[src/rtl/chan_est_pkg.sv]
// Shared definitions for the channel-estimator tap loader and the estimator's
// instruction decode: geometry, instruction encodings and loader FSM states.
package chan_est_pkg;

  localparam int EST_DEPTH    = 30;
  localparam int EST_BITWIDTH = 8;
  localparam int HOLD_CYCLES  = 3;
  localparam int TAP_W        = 5;
  localparam int CNT_W        = $clog2(EST_DEPTH + 1);

  localparam logic [TAP_W-1:0] DEPTH_TAP = TAP_W'(EST_DEPTH);
  localparam logic [CNT_W-1:0] CNT_MAX   = CNT_W'(EST_DEPTH);

  localparam logic [2:0] CHAN_EST_INST_LOAD = 3'b100;
  localparam logic [2:0] CHAN_EST_INST_NOP  = 3'b000;

  typedef logic signed [EST_BITWIDTH:0]   load_val_t;
  typedef logic signed [EST_BITWIDTH-1:0] tap_t;

  typedef enum logic [2:0] {
    ST_IDLE,
    ST_ISSUE,
    ST_CHECK,
    ST_GAP,
    ST_DONE
  } chan_est_loader_states_t;

  function automatic logic range_ok(logic [TAP_W-1:0] first, logic [TAP_W-1:0] last);
    return (first <= last) && (last < DEPTH_TAP);
  endfunction

endpackage

[src/rtl/chan_est_loader_if.sv]
// Instruction/load port between the tap loader (master) and the channel
// estimator (slave), including the estimator's tap readback bus.
interface chan_est_loader_if;
  import chan_est_pkg::*;

  logic             exec_inst;
  logic [2:0]       inst;
  logic [TAP_W-1:0] load_addr;
  load_val_t        load_val;
  tap_t             est_chan [EST_DEPTH];

  modport master (output exec_inst, inst, load_addr, load_val, input est_chan);
  modport slave  (input exec_inst, inst, load_addr, load_val, output est_chan);

endinterface

[src/rtl/chan_est_shadow_buf.sv]
// Shadow buffer of initial tap values: gated write port and one combinational
// read port with write-first forwarding.
module chan_est_shadow_buf
  import chan_est_pkg::*;
(
  input  logic             clk,
  input  logic             rst_n,
  input  logic             we,
  input  logic             busy,
  input  logic [TAP_W-1:0] addr,
  input  load_val_t        wdata,
  input  logic [TAP_W-1:0] rd_addr,
  output load_val_t        rd_data
);

  load_val_t mem [EST_DEPTH];
  logic      wr_ok;

  assign wr_ok = we && !busy && (addr < DEPTH_TAP);

  // NOTE: the array is small and must read back as zero after reset, so it is
  // built from resettable flops rather than a RAM macro.
  always_ff @(posedge clk or negedge rst_n) begin
    if (!rst_n) begin
      for (int i = 0; i < EST_DEPTH; i++) mem[i] <= '0;
    end else if (wr_ok) begin
      // NOTE: non-blocking so every reader in this edge sees the old value.
      mem[addr] <= wdata;
    end
  end

  // A write landing on the same edge as a read is forwarded, so a start that
  // coincides with a config write loads the new value.
  always_comb begin
    // NOTE: assign a default first so no path leaves rd_data unassigned (latch).
    rd_data = '0;
    if (wr_ok && (addr == rd_addr)) rd_data = wdata;
    else if (rd_addr < DEPTH_TAP)   rd_data = mem[rd_addr];
  end

endmodule

[src/rtl/chan_est_loader.sv]
// Sequences one load instruction per shadow-buffer tap into the channel
// estimator, verifies each write through est_chan, then freezes or releases it.
module chan_est_loader
  import chan_est_pkg::*;
#(
  parameter int hold_cycles = HOLD_CYCLES
) (
  input  logic                  clk,
  input  logic                  rst_n,
  input  logic                  cfg_we,
  input  logic [TAP_W-1:0]      cfg_addr,
  input  load_val_t             cfg_val,
  input  logic                  start,
  input  logic [TAP_W-1:0]      first_tap,
  input  logic [TAP_W-1:0]      last_tap,
  input  logic                  freeze,
  chan_est_loader_if.master     est,
  output logic                  busy,
  output logic                  done,
  output logic                  range_err,
  output logic [CNT_W-1:0]      mismatch_cnt
);

  localparam logic [7:0] HOLD_LAST = 8'(hold_cycles - 1);

  chan_est_loader_states_t state;
  logic [TAP_W-1:0]        tap;
  logic [TAP_W-1:0]        last_q;
  logic                    freeze_q;
  logic [7:0]              hold_cnt;
  logic [TAP_W-1:0]        rd_addr;
  load_val_t               rd_data;
  logic                    accepting;

  assign accepting = (state == ST_IDLE) || (state == ST_DONE);
  assign rd_addr   = accepting ? first_tap : tap + 1'b1;

  chan_est_shadow_buf u_shadow (
    .clk     (clk),
    .rst_n   (rst_n),
    .we      (cfg_we),
    .busy    (busy),
    .addr    (cfg_addr),
    .wdata   (cfg_val),
    .rd_addr (rd_addr),
    .rd_data (rd_data)
  );

  always_ff @(posedge clk or negedge rst_n) begin
    if (!rst_n) begin
      state         <= ST_IDLE;
      tap           <= '0;
      last_q        <= '0;
      freeze_q      <= 1'b0;
      hold_cnt      <= '0;
      est.exec_inst <= 1'b0;
      est.inst      <= CHAN_EST_INST_NOP;
      est.load_addr <= '0;
      est.load_val  <= '0;
      busy          <= 1'b0;
      done          <= 1'b0;
      range_err     <= 1'b0;
      mismatch_cnt  <= '0;
    end else begin
      done <= 1'b0;
      unique case (state)
        ST_IDLE, ST_DONE: begin
          if (start) begin
            if (!range_ok(first_tap, last_tap)) begin
              // Estimator drive is left as-is: no load is issued.
              range_err <= 1'b1;
              done      <= 1'b1;
              state     <= ST_DONE;
            end else begin
              range_err     <= 1'b0;
              mismatch_cnt  <= '0;
              tap           <= first_tap;
              last_q        <= last_tap;
              freeze_q      <= freeze;
              hold_cnt      <= '0;
              busy          <= 1'b1;
              est.exec_inst <= 1'b1;
              est.inst      <= CHAN_EST_INST_LOAD;
              est.load_addr <= first_tap;
              est.load_val  <= rd_data;
              state         <= ST_ISSUE;
            end
          end
        end

        // Held long enough for the estimator to reach execute, load, and park.
        ST_ISSUE: begin
          if (hold_cnt == HOLD_LAST) state    <= ST_CHECK;
          else                       hold_cnt <= hold_cnt + 1'b1;
        end

        ST_CHECK: begin
          if ((est.est_chan[tap] != tap_t'(est.load_val[EST_BITWIDTH-1:0])) &&
              (mismatch_cnt != CNT_MAX))
            mismatch_cnt <= mismatch_cnt + 1'b1;
          est.inst <= CHAN_EST_INST_NOP;
          if (tap == last_q) begin
            est.exec_inst <= freeze_q;
            busy          <= 1'b0;
            done          <= 1'b1;
            state         <= ST_DONE;
          end else begin
            est.exec_inst <= 1'b0;
            state         <= ST_GAP;
          end
        end

        // One low cycle releases the estimator from halt before the next load.
        ST_GAP: begin
          tap           <= tap + 1'b1;
          hold_cnt      <= '0;
          est.exec_inst <= 1'b1;
          est.inst      <= CHAN_EST_INST_LOAD;
          est.load_addr <= tap + 1'b1;
          est.load_val  <= rd_data;
          state         <= ST_ISSUE;
        end

        default: state <= ST_IDLE;
      endcase
    end
  end

endmodule

[src/flat_wrapper.sv]
// flat-port wrapper written by rule: the top's interface ports become plain ports
module chan_est_loader_flat import chan_est_pkg::*;
#(
  parameter int hold_cycles = HOLD_CYCLES
)
  (clk, rst_n, cfg_we, cfg_addr, cfg_val, start, first_tap, last_tap, freeze, busy, done, range_err, mismatch_cnt, est_exec_inst, est_inst, est_load_addr, est_load_val, est_est_chan);
  chan_est_loader_if est_i ();
  input  logic clk;
  input  logic rst_n;
  input  logic cfg_we;
  input  logic [TAP_W-1:0] cfg_addr;
  input  load_val_t cfg_val;
  input  logic start;
  input  logic [TAP_W-1:0] first_tap;
  input  logic [TAP_W-1:0] last_tap;
  input  logic freeze;
  output logic busy;
  output logic done;
  output logic range_err;
  output logic [CNT_W-1:0] mismatch_cnt;
  output wire logic [$bits(est_i.exec_inst)-1:0] est_exec_inst;
  output wire logic [$bits(est_i.inst)-1:0] est_inst;
  output wire logic [$bits(est_i.load_addr)-1:0] est_load_addr;
  output wire logic [$bits(est_i.load_val)-1:0] est_load_val;
  input wire logic [$bits(est_i.est_chan)-1:0] est_est_chan;
  assign est_exec_inst = est_i.exec_inst;
  assign est_inst = est_i.inst;
  assign est_load_addr = est_i.load_addr;
  assign est_load_val = est_i.load_val;
  assign est_i.est_chan = {>>{est_est_chan}};
  chan_est_loader #(.hold_cycles(hold_cycles)) u_core (.clk(clk), .rst_n(rst_n), .cfg_we(cfg_we), .cfg_addr(cfg_addr), .cfg_val(cfg_val), .start(start), .first_tap(first_tap), .last_tap(last_tap), .freeze(freeze), .est(est_i), .busy(busy), .done(done), .range_err(range_err), .mismatch_cnt(mismatch_cnt));
endmodule
[config.mk]
export PLATFORM = ihp-sg13g2
export DESIGN_NAME = chan_est_loader_flat
export DESIGN_NICKNAME = d
export VERILOG_FILES = /design/src/rtl/chan_est_pkg.sv /design/src/rtl/chan_est_loader_if.sv /design/src/rtl/chan_est_shadow_buf.sv /design/src/rtl/chan_est_loader.sv /design/src/flat_wrapper.sv
export SDC_FILE = /design/constraint.sdc
export NUM_CORES = 1
export LEC_CHECK = 0
export BUFFER_PORTS_ARGS = -buffer_cell sg13g2_buf_2
export CAP_MARGIN = 20
export CELL_PAD_IN_SITES_DETAIL_PLACEMENT = 0
export CELL_PAD_IN_SITES_GLOBAL_PLACEMENT = 1
export CORE_ASPECT_RATIO = 1.5
export CORE_MARGIN = 30
export CORE_UTILIZATION = 44
export DETAILED_ROUTE_END_ITERATION = 16
export HOLD_SLACK_MARGIN = 0.15
export MAX_ROUTING_LAYER = Metal4
export PLACE_DENSITY = 0.79
export SETUP_SLACK_MARGIN = 0.02
export SLEW_MARGIN = 40
export SYNTH_ARGS = -nofsm -noshare
export SYNTH_HDL_FRONTEND = slang
export SYNTH_SLANG_ARGS = --single-unit
[constraint.sdc]
create_clock -name clk -period 1.5 [get_ports clk]
set_input_delay 0.15 -clock clk [delete_from_list [all_inputs] [get_ports clk]]
set_output_delay 0.15 -clock clk [all_outputs]
set_load 0.02 [all_outputs]
After elaboration in Yosys (flattened, before gate mapping)

Cells that the tools add are included.

Flip-flop bits (word level): 313
Input port bits: 269
Output and inout bits: 26
Word-level logic and storage cells: 137

Add/subtract/negate cells: 3
Magnitude comparators: 8
Equality and inequality tests: 15
Multiplexer cells: 44
Bitwise gates (word level): 3
Reduce and logical (&&, ||, !) cells: 22

Operator list:

| cell                  | count |
|---|---|
| $bwmux W270           | 1 |
| $mux W9               | 7 |
| $bmux W9 S5           | 1 |
| $demux W9 S5          | 1 |
| $bmux W8 S5           | 1 |
| $mux W8               | 5 |
| $mux W5               | 6 |
| $pmux W8 S3           | 1 |
| $pmux W5 S2           | 2 |
| $ge A6 B6 Y1 const B  | 3 |
| $mux W3               | 6 |
| $not A5 Y6            | 3 |
| $pmux W9 S2           | 1 |
| $lt A5 B5 Y1 const B  | 3 |
| $pmux W3 S4           | 1 |
| $reduce_and A4 Y1     | 3 |
| $add A5 B1 Y5 const B | 2 |
| $eq A5 B5 Y1          | 2 |
| $pmux W3 S3           | 1 |
| $reduce_and A3 Y1     | 3 |
| $add A8 B1 Y8 const B | 1 |
| $eq A8 B2 Y1 const B  | 1 |
| $ne A2 B1 Y1 const B  | 4 |
| $ne A8 B8 Y1          | 1 |
| 18 further kinds      | 35 |

Longest topological paths before layout

Gate-level depths: netlist of the first run.

Depth in word-level cells: 12
Depth in mapped cells: 14
Mapped depth without buffers: 9

By module

Synthesis of the first run repeated with hierarchy kept, for this count alone.

Cell total of the unflattened synthesis: 1422
Area total of the unflattened synthesis: 32727.1 um^2

By module, submodules not included:

| module              | instances | cells each | area an instance (um^2) | sequential area each (um^2) |
|---|---|---|---|---|
| chan_est_shadow_buf | 1         | 933        | 24218.2                 | 13227.0 |
| chan_est_loader     | 1         | 489        | 8508.9                  | 2008.5 |

Least setup slack after synthesis of the first run

No wires, ideal clock.

Path kind: reg-to-reg
Start point: register u_core.tap[0]
End point: register u_core.mismatch_cnt[3]
Setup time: 0.122 ns
Arrival: 1.677 ns
Required time: 1.378 ns
Path slack: -0.299 ns
Cell stages (with the launch flop): 14
Path buffers: 5
Period minus slack after synthesis: 1.799 ns
Cell sequence: dfrbpq_1 > buf_8 > buf_16 > buf_16 > buf_16 > mux4_1 > a22oi_1 > nand4_1 > xor2_1 > nor4_2 > nand4_1 > buf_4 > and3_1 > mux2_1

Cells in the longest elaborated chain, start to end: 8

Ends and longest elaborated chain:

| what                                        | RTL line               | RTL |
|---|---|---|
| start, declared                             | chan_est_loader.sv:27  | `logic [TAP_W-1:0] tap;` |
| start signal, assigned                      | chan_est_loader.sv:77  | `tap <= first_tap;` |
| start signal, assigned                      | chan_est_loader.sv:115 | `tap <= tap + 1'b1;` |
| $not A5 Y6 (not written as such)            | chan_est_loader.sv:98  | `if ((est.est_chan[tap] != tap_t'(est.load_val[EST_BITWIDTH-1:0])) &&` |
| $bmux W8 S5                                 | chan_est_loader.sv:98  |  |
| $mux W8 (not written as such) (2 in series) | chan_est_loader.sv:98  |  |
| $ne A8 B8 Y1                                | chan_est_loader.sv:98  |  |
| $logic_and A1 B1 Y1                         | chan_est_loader.sv:98  |  |
| $ne A2 B1 Y1 (no source line)               | -                      |  |
| $reduce_and A4 Y1 (no source line)          | -                      |  |
| end signal, assigned                        | chan_est_loader.sv:100 | `mismatch_cnt <= mismatch_cnt + 1'b1;` |
| end, declared                               | chan_est_loader.sv:21  | `output logic [CNT_W-1:0] mismatch_cnt` |

Every way passes these cells. The select of a mux whose other input is x is not followed.
A chain may end at the register's enable or synchronous reset.

Final worst setup path of the first run

Start point: register u_core.tap[0]
End point: register u_core.mismatch_cnt[4]

The elaborated chain is that of the path after synthesis.

==> Implementation_results.wiki, run 1 <==
{| class="wikitable"
! Metric !! Value
|-
| Slew Limit Headroom || 83.4%
|-
| DRT Pass-1 Iters || 4
|-
| Synth Register Bits || 311
|-
| Largest delay share family, worst path || buffers and inverters
|-
| Total grt overflow || 0
|-
| Share of synthesized area occupied by flip-flops and latches || 47.5%
|-
| Slowest stage cell on the critical path || mux2_1
|-
| I/O pin cnt || 295
|-
| Num tapcells || 0
|-
| Setup crit start kind || flop
|-
| Buffer and inverter count on the worst path || 5
|-
| Die extent in x || 281 microns
|-
| Area of the mapped netlist || 0.0321 sq mm
|-
| IR Drop Worst-Case VDD || 0.0261 V
|-
| Iter 0 DRT Violations || 837
|-
| Metal2 Wirelength || 39600 microns
|-
| Unique cell type count in the Yosys netlist || 33
|-
| Fraction of final layout cells sized beyond drive strength 1 || 27.4%
|-
| Most common cell on crit path || buf_16
|-
| Worst-case setup slack after placement || -0.766 ns
|-
| Most used flip-flop cell after synthesis || dfrbpq_1
|-
| Violated checks || setup timing
|-
| Routed Metal4 length || 2560 microns
|-
| Vias || 13300
|-
| Max-fanout violation count || 0
|-
| Routability congestion estimate || 0.865
|-
| Worst hold margin || 0.192 ns
|-
| Wire length reported by the detailed router || 80400 microns
|-
| Clock network latency to the later pin of the worst-skew pair || 0.27 ns
|-
| Area inside the core boundary || 0.0723 sq mm
|-
| Root buf cell || buf_16
|-
| Final cell area excluding filler cells || 0.0395 sq mm
|-
| Type of the worst setup path || flop to flop
|-
| Number of sinks handled by clock tree synthesis || 311
|-
| Post-layout net count || 2212
|-
| Arrival time at the worst endpoint || 2.24 ns
|-
| Count of inserted antenna diode cells || 0
|-
| Num rows || 87
|-
| Number of pins exceeding their max-slew limit in the final report || 0
|-
| Count of maximum capacitance violations || 0
|-
| Fill cell instance count of the final layout || 3665
|-
| Yosys warnings || 1
|-
| Area of the die || 0.110 sq mm
|-
| Clock skew after layout || 0.00977 ns
|-
| RSZ-0062 raised after global routing || yes
|-
| Result of the run || finished, violations left
|-
| Largest stage delay on the critical path || 0.22 ns
|-
| Overall fraction of global-route tracks in use || 12.7%
|-
| Hold Crit Class || primary input to flop
|-
| Final clock period utilization by the worst path || 139%
|-
| Power after layout || 35300 uW
|-
| Port Buf Inserts || 292
|-
| Final setup violation count || 14
|-
| Clock slew at reported path FFs || 0.02 ns
|-
| Overall die height || 391 microns
|-
| Post-place instance area || 0.0366 sq mm
|-
| Most used cells in the layout excluding fill and tap cells || mux2_1, buf_2, dfrbpq_1
|-
| Worst path setup slack after routing || -0.590 ns
|-
| Area delta synth->final || 23.0%
|-
| Syn Inst Count || 1410
|-
| Clock tree from TritonCTS || done
|-
| Mean instance size in the synthesized netlist || 22.8 sq um
|-
| Average routed wire per standard cell || 41.4 microns
|-
| Max Clk Rate || 479 MHz
|-
| Total length of routed Metal3 wires || 38200 microns
|-
| Initial antenna violation count || 0
|-
| Pin count of the biggest net entering global routing || 9
|-
| Total half-perimeter wirelength after legalization and detailed placement || 65800 microns
|-
| Area used by multi-input combinational logic || 0.0147 sq mm
|-
| Drt drc || 0
|-
| Final Hold Violating Endpoints || 0
|-
| Pleak || 2.39 uW
|-
| Kind of end point of the critical path || flop
|-
| Number of routed nets with antenna violations || 0
|-
| Initial Util || 44.4%
|-
| Global-route wire length before repair || 115000 microns
|-
| Number of buffers on the longest clock path || 3
|-
| Data required time of the worst path || 1.65 ns
|-
| Slew of the pin with the lowest slew margin || 0.417 ns
|-
| Power density cells || 894 mW/mm^2
|-
| Sum Neg Setup Slack || -6.13 ns
|-
| Via count of the first global-routing pass || 14200
|-
| Maximum net fanout on the critical path || 8
|-
| Worst-path cell chain || buf_16, buf_16, buf_1, mux2_1, a21oi_1, o21ai_1, a221oi_1, xnor2_1, nor4_2, nand4_1, buf_4, buf_2, a21oi_2, a21o_1
|-
| Number of buffers created by CTS || 48
|-
| Average vias per placed instance || 6.86
|-
| Register area || 0.0152 sq mm
|-
| Most common library cell in the layout ignoring fill and taps || mux2_1
|-
| CTS H-tree lvls || 3
|-
| Tmin final || 2.09 ns
|}
-- metrics by stage --
step	instances	util [%]
6_report	1943	54.6
3_3_place_gp	1863	50.6
3_5_place_dp	1863	50.6
5_1_grt	1943	54.6
4_1_cts	1938	54.3
2_1_floorplan	1411	-
-- routing by layer --
metal	up-vias	global-route usage, %	part of all wire, %
Metal5	-	-	0
Metal3	298	15.2	47
Metal4	0	0.217	3.2
Metal2	6509	22.2	49
Metal1	6524	-	-
-- synth_stat cells (21+ instances only) --
cell	n	area, sq um
a221oi_1	21	305
dfrbpq_1	311	15200
mux4_1	99	3770
a21oi_1	41	372
nand2b_1	24	218
nand2_1	55	399
o21ai_1	43	390
inv_1	29	158
nor2_1	64	464
nand3_1	36	327
buf_4	22	319
mux2_1	380	6890
buf_8	30	708
buf_1	96	697
and2_1	33	299
-- worst reg2reg max path: stages, from the launching register on --
cell	delay [ns]
dfrbpq_2	0.21
buf_16	0.10
buf_16	0.08
buf_1	0.19
mux2_1	0.22
a21oi_1	0.11
o21ai_1	0.09
a221oi_1	0.18
xnor2_1	0.10
nor4_2	0.17
nand4_1	0.19
buf_4	0.14
buf_2	0.08
a21oi_2	0.05
a21o_1	0.07
-- kinds of logic after synthesis --
logic type / after synthesis / share of synthesized area (%)
compound gates: 125 / 4.04
xor+xnor: 21 / 0.950
buf+inv: 199 / 6.94
flops: 311 / 47.5
mux: 479 / 33.2
other cells: 1 / 0.0226
simple gates: 274 / 7.34
-- report_power, final --
part           switching, uW  internal, uW
combinational           5580          8650
sequential               672         13200
clock                   2400          4750
-- state kept, by name (all words and copies together), names as in the netlist, 3 cells and up --
signal and cells:
u_core.u_shadow.mem 270, u_core.mismatch_cnt 5, u_core.hold_cnt 8, u_core.tap 5
u_core.last_q 5, u_core.state 3, u_core.est.load_val 9
-- repair_timing --
action,CTS,global route
pin swaps,10,15
hold buffers,15,0
resized for setup,28,26
endpoints found under the hold margin,34,0
setup endpoints to repair,28,36
setup buffers,10,6
-- cell type report --
| cell class | instances | share of cell area [%] |
|---|---|---|
| Sequential cell | 311 | 38.6 |
| Multi-Input combinational cell | 899 | 37.3 |
| Timing Repair Buffer | 652 | 18.0 |
| Clock buffer | 49 | 5.63 |
| Inverter | 29 | 0.400 |
| Tie cell | 2 | 0.0368 |
| Clock inverter | 1 | 0.0138 |
-- final timing paths --
check	startpoint	slack, ns	cells after the start	endpoint
hold / removal	first_tap[1]	0.19	4	u_core.tap[1]$_DFFE_PN0P_
max in group asynchronous	rst_n	0.66	3	u_core.tap[2]$_DFFE_PN0P_
setup / recovery	u_core.tap[0]$_DFFE_PN0P_	-0.59	14	u_core.mismatch_cnt[4]$_DFFE_PN0P_
min in group asynchronous	rst_n	0.33	2	u_core.u_shadow.mem[8]$_DFFE_PN0P_
hold reg to reg	u_core.est.inst[2]$_DFFE_PN0P_	0.29	2	u_core.est.inst[2]$_DFFE_PN0P_
setup reg to reg	u_core.tap[0]$_DFFE_PN0P_	-0.59	14	u_core.mismatch_cnt[4]$_DFFE_PN0P_
(Power assumes the default switching activity.)
==> inputs of run 2 (changes only) <==
- RECOVER_POWER: default -> 50
==> Implementation_results.wiki, run 2 (same netlist as run 1, synthesis figures left out) <==
{| class="wikitable"
! Metric !! Value
|-
| Result of the run || finished, violations left (unchanged)
|-
| Violated checks || setup timing (unchanged)
|-
| Final clock period utilization by the worst path || 140% (was 139%)
|-
| Max Clk Rate || 477 MHz (was 479 MHz)
|-
| Count of inserted antenna diode cells || 0 (unchanged)
|-
| Slew Limit Headroom || 83.6% (was 83.4%)
|-
| Final setup violation count || 14 (unchanged)
|-
| Power after layout || 35300 uW (about the same)
|-
| Num tapcells || 0 (unchanged)
|-
| Global-route wire length before repair || 115000 microns (unchanged)
|-
| Root buf cell || buf_16 (unchanged)
|-
| Area inside the core boundary || 0.0723 sq mm (unchanged)
|-
| Fill cell instance count of the final layout || 3677 (was 3665)
|-
| IR Drop Worst-Case VDD || 0.0262 V (was 0.0261 V)
|-
| Number of buffers on the longest clock path || 3 (unchanged)
|-
| Global routing Metal4 resource utilization || 0.217% (unchanged)
|-
| Tmin final || 2.09 ns (about the same)
|-
| DRT Pass-1 Iters || 5 (was 4)
|-
| Max-fanout violation count || 0 (unchanged)
|-
| Arrival time at the worst endpoint || 2.25 ns (was 2.24 ns)
|-
| Final Hold Violating Endpoints || 0 (unchanged)
|-
| I/O pin cnt || 295 (unchanged)
|-
| Initial antenna violation count || 0 (unchanged)
|-
| Number of routed nets with antenna violations || 0 (unchanged)
|-
| Clock slew at reported path FFs || 0.03 ns (was 0.02 ns)
|-
| Register with the most flip-flops || u_core.u_shadow.mem (unchanged)
|-
| Initial Util || 44.4% (unchanged)
|-
| Average vias per placed instance || 6.89 (was 6.86)
|-
| Number of sinks handled by clock tree synthesis || 311 (unchanged)
|-
| Total half-perimeter wirelength after legalization and detailed placement || 65800 microns (unchanged)
|-
| Post-layout net count || 2212 (unchanged)
|-
| Fraction of final layout cells sized beyond drive strength 1 || 26.2% (was 27.4%)
|-
| Most used cells in the layout excluding fill and tap cells || mux2_1, buf_2, dfrbpq_1 (unchanged)
|-
| Type of the worst setup path || flop to flop (unchanged)
|-
| Slew of the pin with the lowest slew margin || 0.412 ns (was 0.417 ns)
|-
| Kind of end point of the critical path || flop (unchanged)
|-
| Maximum net fanout on the critical path || 8 (unchanged)
|-
| Port Buf Inserts || 292 (unchanged)
|-
| Wire length reported by the detailed router || 80400 microns (about the same)
|-
| Pin count of the biggest net entering global routing || 9 (unchanged)
|-
| Metal2 Usage GRT || 22.2% (unchanged)
|-
| Via count of the first global-routing pass || 14200 (unchanged)
|-
| Pleak || 2.39 uW (about the same)
|-
| Final core area utilization || 54.5% (was 54.6%)
|-
| Clock tree from TritonCTS || done (unchanged)
|-
| Vias || 13400 (was 13300)
|-
| Largest registers || u_core.u_shadow.mem x270, u_core.est.load_val x9, u_core.hold_cnt x8 (unchanged)
|-
| Drt drc || 0 (unchanged)
|-
| Number of buffers created by CTS || 48 (unchanged)
|-
| Data required time of the worst path || 1.65 ns (about the same)
|-
| Busiest layer in global routing || Metal2 (unchanged)
|-
| Routing usage on Metal3 || 15.2% (unchanged)
|-
| Clock skew after layout || 0.00951 ns (was 0.00977 ns)
|-
| Worst path setup slack after routing || -0.594 ns (was -0.590 ns)
|-
| Die extent in x || 281 microns (unchanged)
|-
| Overall fraction of global-route tracks in use || 12.7% (unchanged)
|-
| Count of maximum capacitance violations || 0 (unchanged)
|-
| Iter 0 DRT Violations || 854 (was 837)
|-
| Area of the die || 0.110 sq mm (unchanged)
|-
| Num rows || 87 (unchanged)
|-
| Total grt overflow || 0 (unchanged)
|-
| Number of pins exceeding their max-slew limit in the final report || 0 (unchanged)
|-
| Max FFs per register || 270 (unchanged)
|-
| Clock network latency to the later pin of the worst-skew pair || 0.27 ns (about the same)
|-
| Setup crit start kind || flop (unchanged)
|-
| Routability congestion estimate || 0.865 (unchanged)
|-
| RSZ-0062 raised after global routing || yes (unchanged)
|-
| Overall die height || 391 microns (unchanged)
|-
| Area delta synth->final || 22.8% (was 23.0%)
|-
| Most common library cell in the layout ignoring fill and taps || mux2_1 (unchanged)
|-
| CTS H-tree lvls || 3 (unchanged)
|-
| Power density cells || 895 mW/mm^2 (was 894 mW/mm^2)
|-
| Average routed wire per standard cell || 41.4 microns (about the same)
|-
| Hold Crit Class || primary input to flop (unchanged)
|}
==> run 2: changes by cell type in the layout (fill, tap and decap cells not counted) <==
| cell | delta |
|---|---|
| buf_1 | +22 |
| buf_2 | -19 |
| buf_8 | -2 |
| buf_4 | -1 |
==> run 2: power by group <==
part	switching (uW)	internal (uW)
clock network	2400	4750
registers	671	13200
logic	5580	8630
==> run 2: final cells by class <==
class                      count  area, sq um  share of cell area, %
clock buffer                  49         2220                   5.64
clock inverter                 1         5.44                 0.0138
inverter                      29          158                  0.401
multi-input combinational    899        14700                   37.3
sequential                   311        15200                   38.7
tie                            2         14.5                 0.0368
timing repair buffer         652         7040                   17.9
==> run 2: metrics by stage <==
stage | setup slack (ns) | hold slack [ns] | cells | instance area (sq um) | TNS [ns]
2_1_floorplan | -0.208 | 0.247 | 1411 | 32200 | -2.14
3_3_place_gp | -0.807 | 0.280 | 1863 | 36600 | -10.91
3_5_place_dp | -0.766 | 0.288 | 1863 | 36600 | -11.15
4_1_cts | -0.615 | 0.161 | 1938 | 39300 | -6.33
5_1_grt | -0.701 | 0.150 | 1943 | 39400 | -7.59
6_report | -0.594 | 0.187 | 1943 | 39400 | -6.11
==> run 2: repair_timing <==
item | 4_1_cts | 5_1_grt
pin swaps | 10 | 15
hold buffers | 15 | 0
resized for setup | 28 | 26
hold endpoints to repair | 34 | 0
endpoints found under the setup margin | 28 | 36
setup buffers | 10 | 6
==> run 2: path summary, 6_finish.rpt <==
kind                                           startpoint                                    to  slack, ns  cells past startpoint
min reg2reg                u_core.est.inst[2]$_DFFE_PN0P_        u_core.est.inst[2]$_DFFE_PN0P_       0.29                      2
max in group asynchronous                           rst_n   u_core.u_shadow.mem[55]$_DFFE_PN0P_       0.37                      4
max reg2reg                     u_core.tap[0]$_DFFE_PN0P_    u_core.mismatch_cnt[4]$_DFFE_PN0P_      -0.59                     14
max                             u_core.tap[0]$_DFFE_PN0P_    u_core.mismatch_cnt[4]$_DFFE_PN0P_      -0.59                     14
min                                          first_tap[0]             u_core.tap[0]$_DFFE_PN0P_       0.19                      4
min in group asynchronous                           rst_n  u_core.u_shadow.mem[184]$_DFFE_PN0P_       0.55                      2
==> run 2: critical path, stage by stage (launching register included) <==
cell,delay (ns)
dfrbpq_2,0.20
buf_16,0.10
buf_16,0.08
buf_1,0.19
mux2_1,0.22
a21oi_1,0.11
o21ai_1,0.09
a221oi_1,0.18
xnor2_1,0.10
nor4_2,0.17
nand4_1,0.19
buf_4,0.14
buf_2,0.08
a21oi_2,0.05
a21o_1,0.07
==> run 2: routing by layer <==
metal,vias up,wire length (microns)
Metal1,6529,-
Metal2,6537,39600
Metal3,312,38200
Metal4,0,2590
Metal5,-,0
==> inputs of run 3 (changes only) <==
- CORE_UTILIZATION: 44 -> 52
- PLACE_DENSITY: 0.79 -> 0.88
- clock period: 1.5 -> 2.7 ns (I/O delays scaled with it)
==> Implementation_results.wiki, run 3 (same netlist as run 1, synthesis figures left out) <==
{| class="wikitable"
! Metric !! Value
|-
| Number of buffers on the longest clock path || 3 (unchanged)
|-
| Num rows || 80 (was 87)
|-
| Average routed wire per standard cell || 42.5 microns (was 41.4 microns)
|-
| Critical R2R Launch || u_core.tap[1]$_DFFE_PN0P_ (was u_core.tap[0]$_DFFE_PN0P_)
|-
| Number of buffers created by CTS || 48 (unchanged)
|-
| Result of the run || finished, final reports clean (was finished, violations left)
|-
| Setup crit start kind || flop (unchanged)
|-
| Number of pins exceeding their max-slew limit in the final report || 0 (unchanged)
|-
| Initial antenna violation count || 0 (unchanged)
|-
| Clock slew at reported path FFs || 0.03 ns (about the same)
|-
| Number of sinks handled by clock tree synthesis || 311 (unchanged)
|-
| Final Hold Violating Endpoints || 0 (unchanged)
|-
| Overall fraction of global-route tracks in use || 14.1% (was 12.7%)
|-
| Placed Cells incl. Taps || 1758 (was 1863)
|-
| Slew Limit Headroom || 73.8% (was 83.6%)
|-
| Register area || 0.0152 sq mm (about the same)
|-
| Startpoint of the worst setup timing path || u_core.tap[1]$_DFFE_PN0P_ (was u_core.tap[0]$_DFFE_PN0P_)
|-
| Routed Metal4 length || 4420 microns (was 2590 microns)
|-
| I/O pin cnt || 295 (unchanged)
|-
| Critical Path Sink || u_core.mismatch_cnt[1]$_DFFE_PN0P_ (was u_core.mismatch_cnt[4]$_DFFE_PN0P_)
|-
| Fill cell instance count of the final layout || 2884 (was 3677)
|-
| Worst path setup slack after routing || 0.322 ns (was -0.594 ns)
|-
| Iter 0 DRT Violations || 825 (was 854)
|-
| Worst reg2reg path endpoint || u_core.mismatch_cnt[1]$_DFFE_PN0P_ (was u_core.mismatch_cnt[4]$_DFFE_PN0P_)
|-
| DRT Pass-1 Iters || 5 (unchanged)
|-
| Max-fanout violation count || 0 (unchanged)
|-
| Die extent in x || 263 microns (was 281 microns)
|-
| Largest stage delay on the critical path || 0.26 ns (was 0.22 ns)
|-
| Power after layout || 18200 uW (was 35300 uW)
|-
| Total of cells resized after clock tree synthesis || 0 (was 28)
|-
| Clock network latency to the later pin of the worst-skew pair || 0.27 ns (about the same)
|-
| Area used by multi-input combinational logic || 0.0146 sq mm (was 0.0147 sq mm)
|-
| Largest registers || u_core.u_shadow.mem x270, u_core.est.load_val x9, u_core.hold_cnt x8 (unchanged)
|-
| Drt drc || 0 (unchanged)
|-
| Via count of the first global-routing pass || 13500 (was 14200)
|-
| Max FFs per register || 270 (unchanged)
|-
| Type of the worst setup path || flop to flop (unchanged)
|-
| Count of inserted antenna diode cells || 0 (unchanged)
|-
| Hold Crit Class || primary input to flop (unchanged)
|-
| Arrival time at the worst endpoint || 2.52 ns (was 2.25 ns)
|-
| Clock skew after layout || 0.00372 ns (was 0.00951 ns)
|-
| Register with the most flip-flops || u_core.u_shadow.mem (unchanged)
|-
| Kind of end point of the critical path || flop (unchanged)
|-
| Pin count of the biggest net entering global routing || 9 (unchanged)
|-
| Data required time of the worst path || 2.85 ns (was 1.65 ns)
|-
| Sum Neg Setup Slack || 0 ns (was -6.11 ns)
|-
| Final clock period utilization by the worst path || 88.1% (was 140%)
|-
| Most common library cell in the layout ignoring fill and taps || mux2_1 (unchanged)
|-
| Port Buf Inserts || 292 (unchanged)
|-
| Worst-path cell chain || buf_1, buf_2, buf_1, mux4_1, mux2_1, and2_1, a221oi_1, xnor2_1, nor4_2, nand4_1, buf_1, buf_1, a21oi_1, nand3b_1 (was buf_16, buf_16, buf_1, mux2_1, a21oi_1, o21ai_1, a221oi_1, xnor2_1, nor4_2, nand4_1, buf_4, buf_2, a21oi_2, a21o_1)
|-
| Total length of routed Metal3 wires || 36300 microns (was 38200 microns)
|-
| Post-layout net count || 2077 (was 2212)
|-
| Uppermost layer routed || Metal4 (unchanged)
|-
| Total grt overflow || 0 (unchanged)
|-
| Routability congestion estimate || 0.872 (was 0.865)
|-
| Wire length reported by the detailed router || 76800 microns (was 80400 microns)
|-
| Clock tree from TritonCTS || done (unchanged)
|-
| Metal2 Wirelength || 36100 microns (was 39600 microns)
|-
| Pleak || 1.83 uW (was 2.39 uW)
|-
| RSZ-0062 raised after global routing || no (was yes)
|-
| Total half-perimeter wirelength after legalization and detailed placement || 62900 microns (was 65800 microns)
|-
| Number of buffers inserted by post-CTS setup repair || 0 (was 10)
|-
| Most used cells in the layout excluding fill and tap cells || mux2_1, dfrbpq_1, buf_2 (was mux2_1, buf_2, dfrbpq_1)
|-
| Vias || 13100 (was 13400)
|-
| Most common cell on crit path || buf_1 (was buf_16)
|-
| Num tapcells || 0 (unchanged)
|-
| Count of maximum capacitance violations || 0 (unchanged)
|-
| Root buf cell || buf_16 (unchanged)
|-
| Max Clk Rate || 421 MHz (was 477 MHz)
|-
| Maximum net fanout on the critical path || 8 (unchanged)
|-
| Overall die height || 364 microns (was 391 microns)
|-
| Reg-to-reg setup timing slack || 0.32 ns (was -0.59 ns)
|-
| Final setup violation count || 0 (was 14)
|-
| Initial Util || 52.4% (was 44.4%)
|-
| Worst reg-to-reg path cell count || 14 (unchanged)
|-
| Area of the die || 0.0957 sq mm (was 0.110 sq mm)
|-
| Area delta synth->final || 14.1% (was 22.8%)
|-
| Number of non-filler instances in the completed layout || 1808 (was 1943)
|-
| Final core area utilization || 59.8% (was 54.5%)
|-
| Average vias per placed instance || 7.26 (was 6.89)
|-
| Slew of the pin with the lowest slew margin || 0.657 ns (was 0.412 ns)
|-
| Power density cells || 496 mW/mm^2 (was 895 mW/mm^2)
|-
| Tmin final || 2.38 ns (was 2.09 ns)
|-
| CTS Hold Buffers Added || 0 (was 15)
|-
| Slowest stage cell on the critical path || dfrbpq_1 (was mux2_1)
|-
| Fraction of final layout cells sized beyond drive strength 1 || 19.3% (was 26.2%)
|-
| IR Drop Worst-Case VDD || 0.0150 V (was 0.0262 V)
|-
| CTS H-tree lvls || 3 (unchanged)
|-
| Area inside the core boundary || 0.0613 sq mm (was 0.0723 sq mm)
|-
| Number of routed nets with antenna violations || 0 (unchanged)
|-
| Global-route wire length before repair || 110000 microns (was 115000 microns)
|-
| Worst-case setup slack after placement || 0.392 ns (was -0.766 ns)
|}
[run 3: cell types whose count changed in the layout (fill, tap and decap cells not counted), sizes merged]
cell and change:
buf -120, dlygate4sd3 -15
[run 3: report_power, final]
part	switching (uW)	internal, uW	total [uW]
registers	359	7340	7700
logic	2820	3660	6490
clock network	1330	2640	3970
[run 3: routing by layer]
metal	GRT usage, %	up-vias
Metal3	16.6	446
Metal5	-	-
Metal2	23.9	6420
Metal4	1.06	0
Metal1	-	6255
[run 3: layout make-up]
| class | instances | area share (%) |
|---|---|---|
| clock buffers | 49 | 6.07 |
| flip-flops and latches | 311 | 41.6 |
| multi-input cells | 899 | 40.0 |
| tie cells | 2 | 0.0397 |
| repair buffers | 517 | 11.9 |
| clock inverters | 1 | 0.0149 |
| inverters | 29 | 0.431 |
[run 3: worst min path at each step]
stage	from	endpoint	slack, ns	cells past startpoint
final	last_tap[1]	u_core.last_q[1]$_DFFE_PN0P_	0.20	2
after global routing	freeze	u_core.freeze_q$_DFFE_PN0P_	0.16	2
after CTS	freeze	u_core.freeze_q$_DFFE_PN0P_	0.16	2
after detailed placement	u_core.freeze_q$_DFFE_PN0P_	u_core.est.exec_inst$_DFFE_PN0P_	0.30	2
after global placement	u_core.est.inst[2]$_DFFE_PN0P_	u_core.est.inst[2]$_DFFE_PN0P_	0.28	2
after floorplan	u_core.freeze_q$_DFFE_PN0P_	u_core.est.exec_inst$_DFFE_PN0P_	0.27	2
[run 3: worst max-delay path: cells and delay by family (launching register included)]
kind	cells	cell delay, ns
AO/OA/AOI/OAI	2	0.21
flip-flops	1	0.26
buffers and inverters	5	0.88
AND/OR/NAND/NOR	4	0.38
XOR/XNOR	1	0.13
multiplexers	2	0.39
[run 3: per-stage QoR]
stage,hold WS (ns),area [sq um]
6_report,0.202,36600
5_1_grt,0.160,36600
4_1_cts,0.160,36700
3_5_place_dp,0.298,34400
3_3_place_gp,0.281,34400
2_1_floorplan,0.271,32100
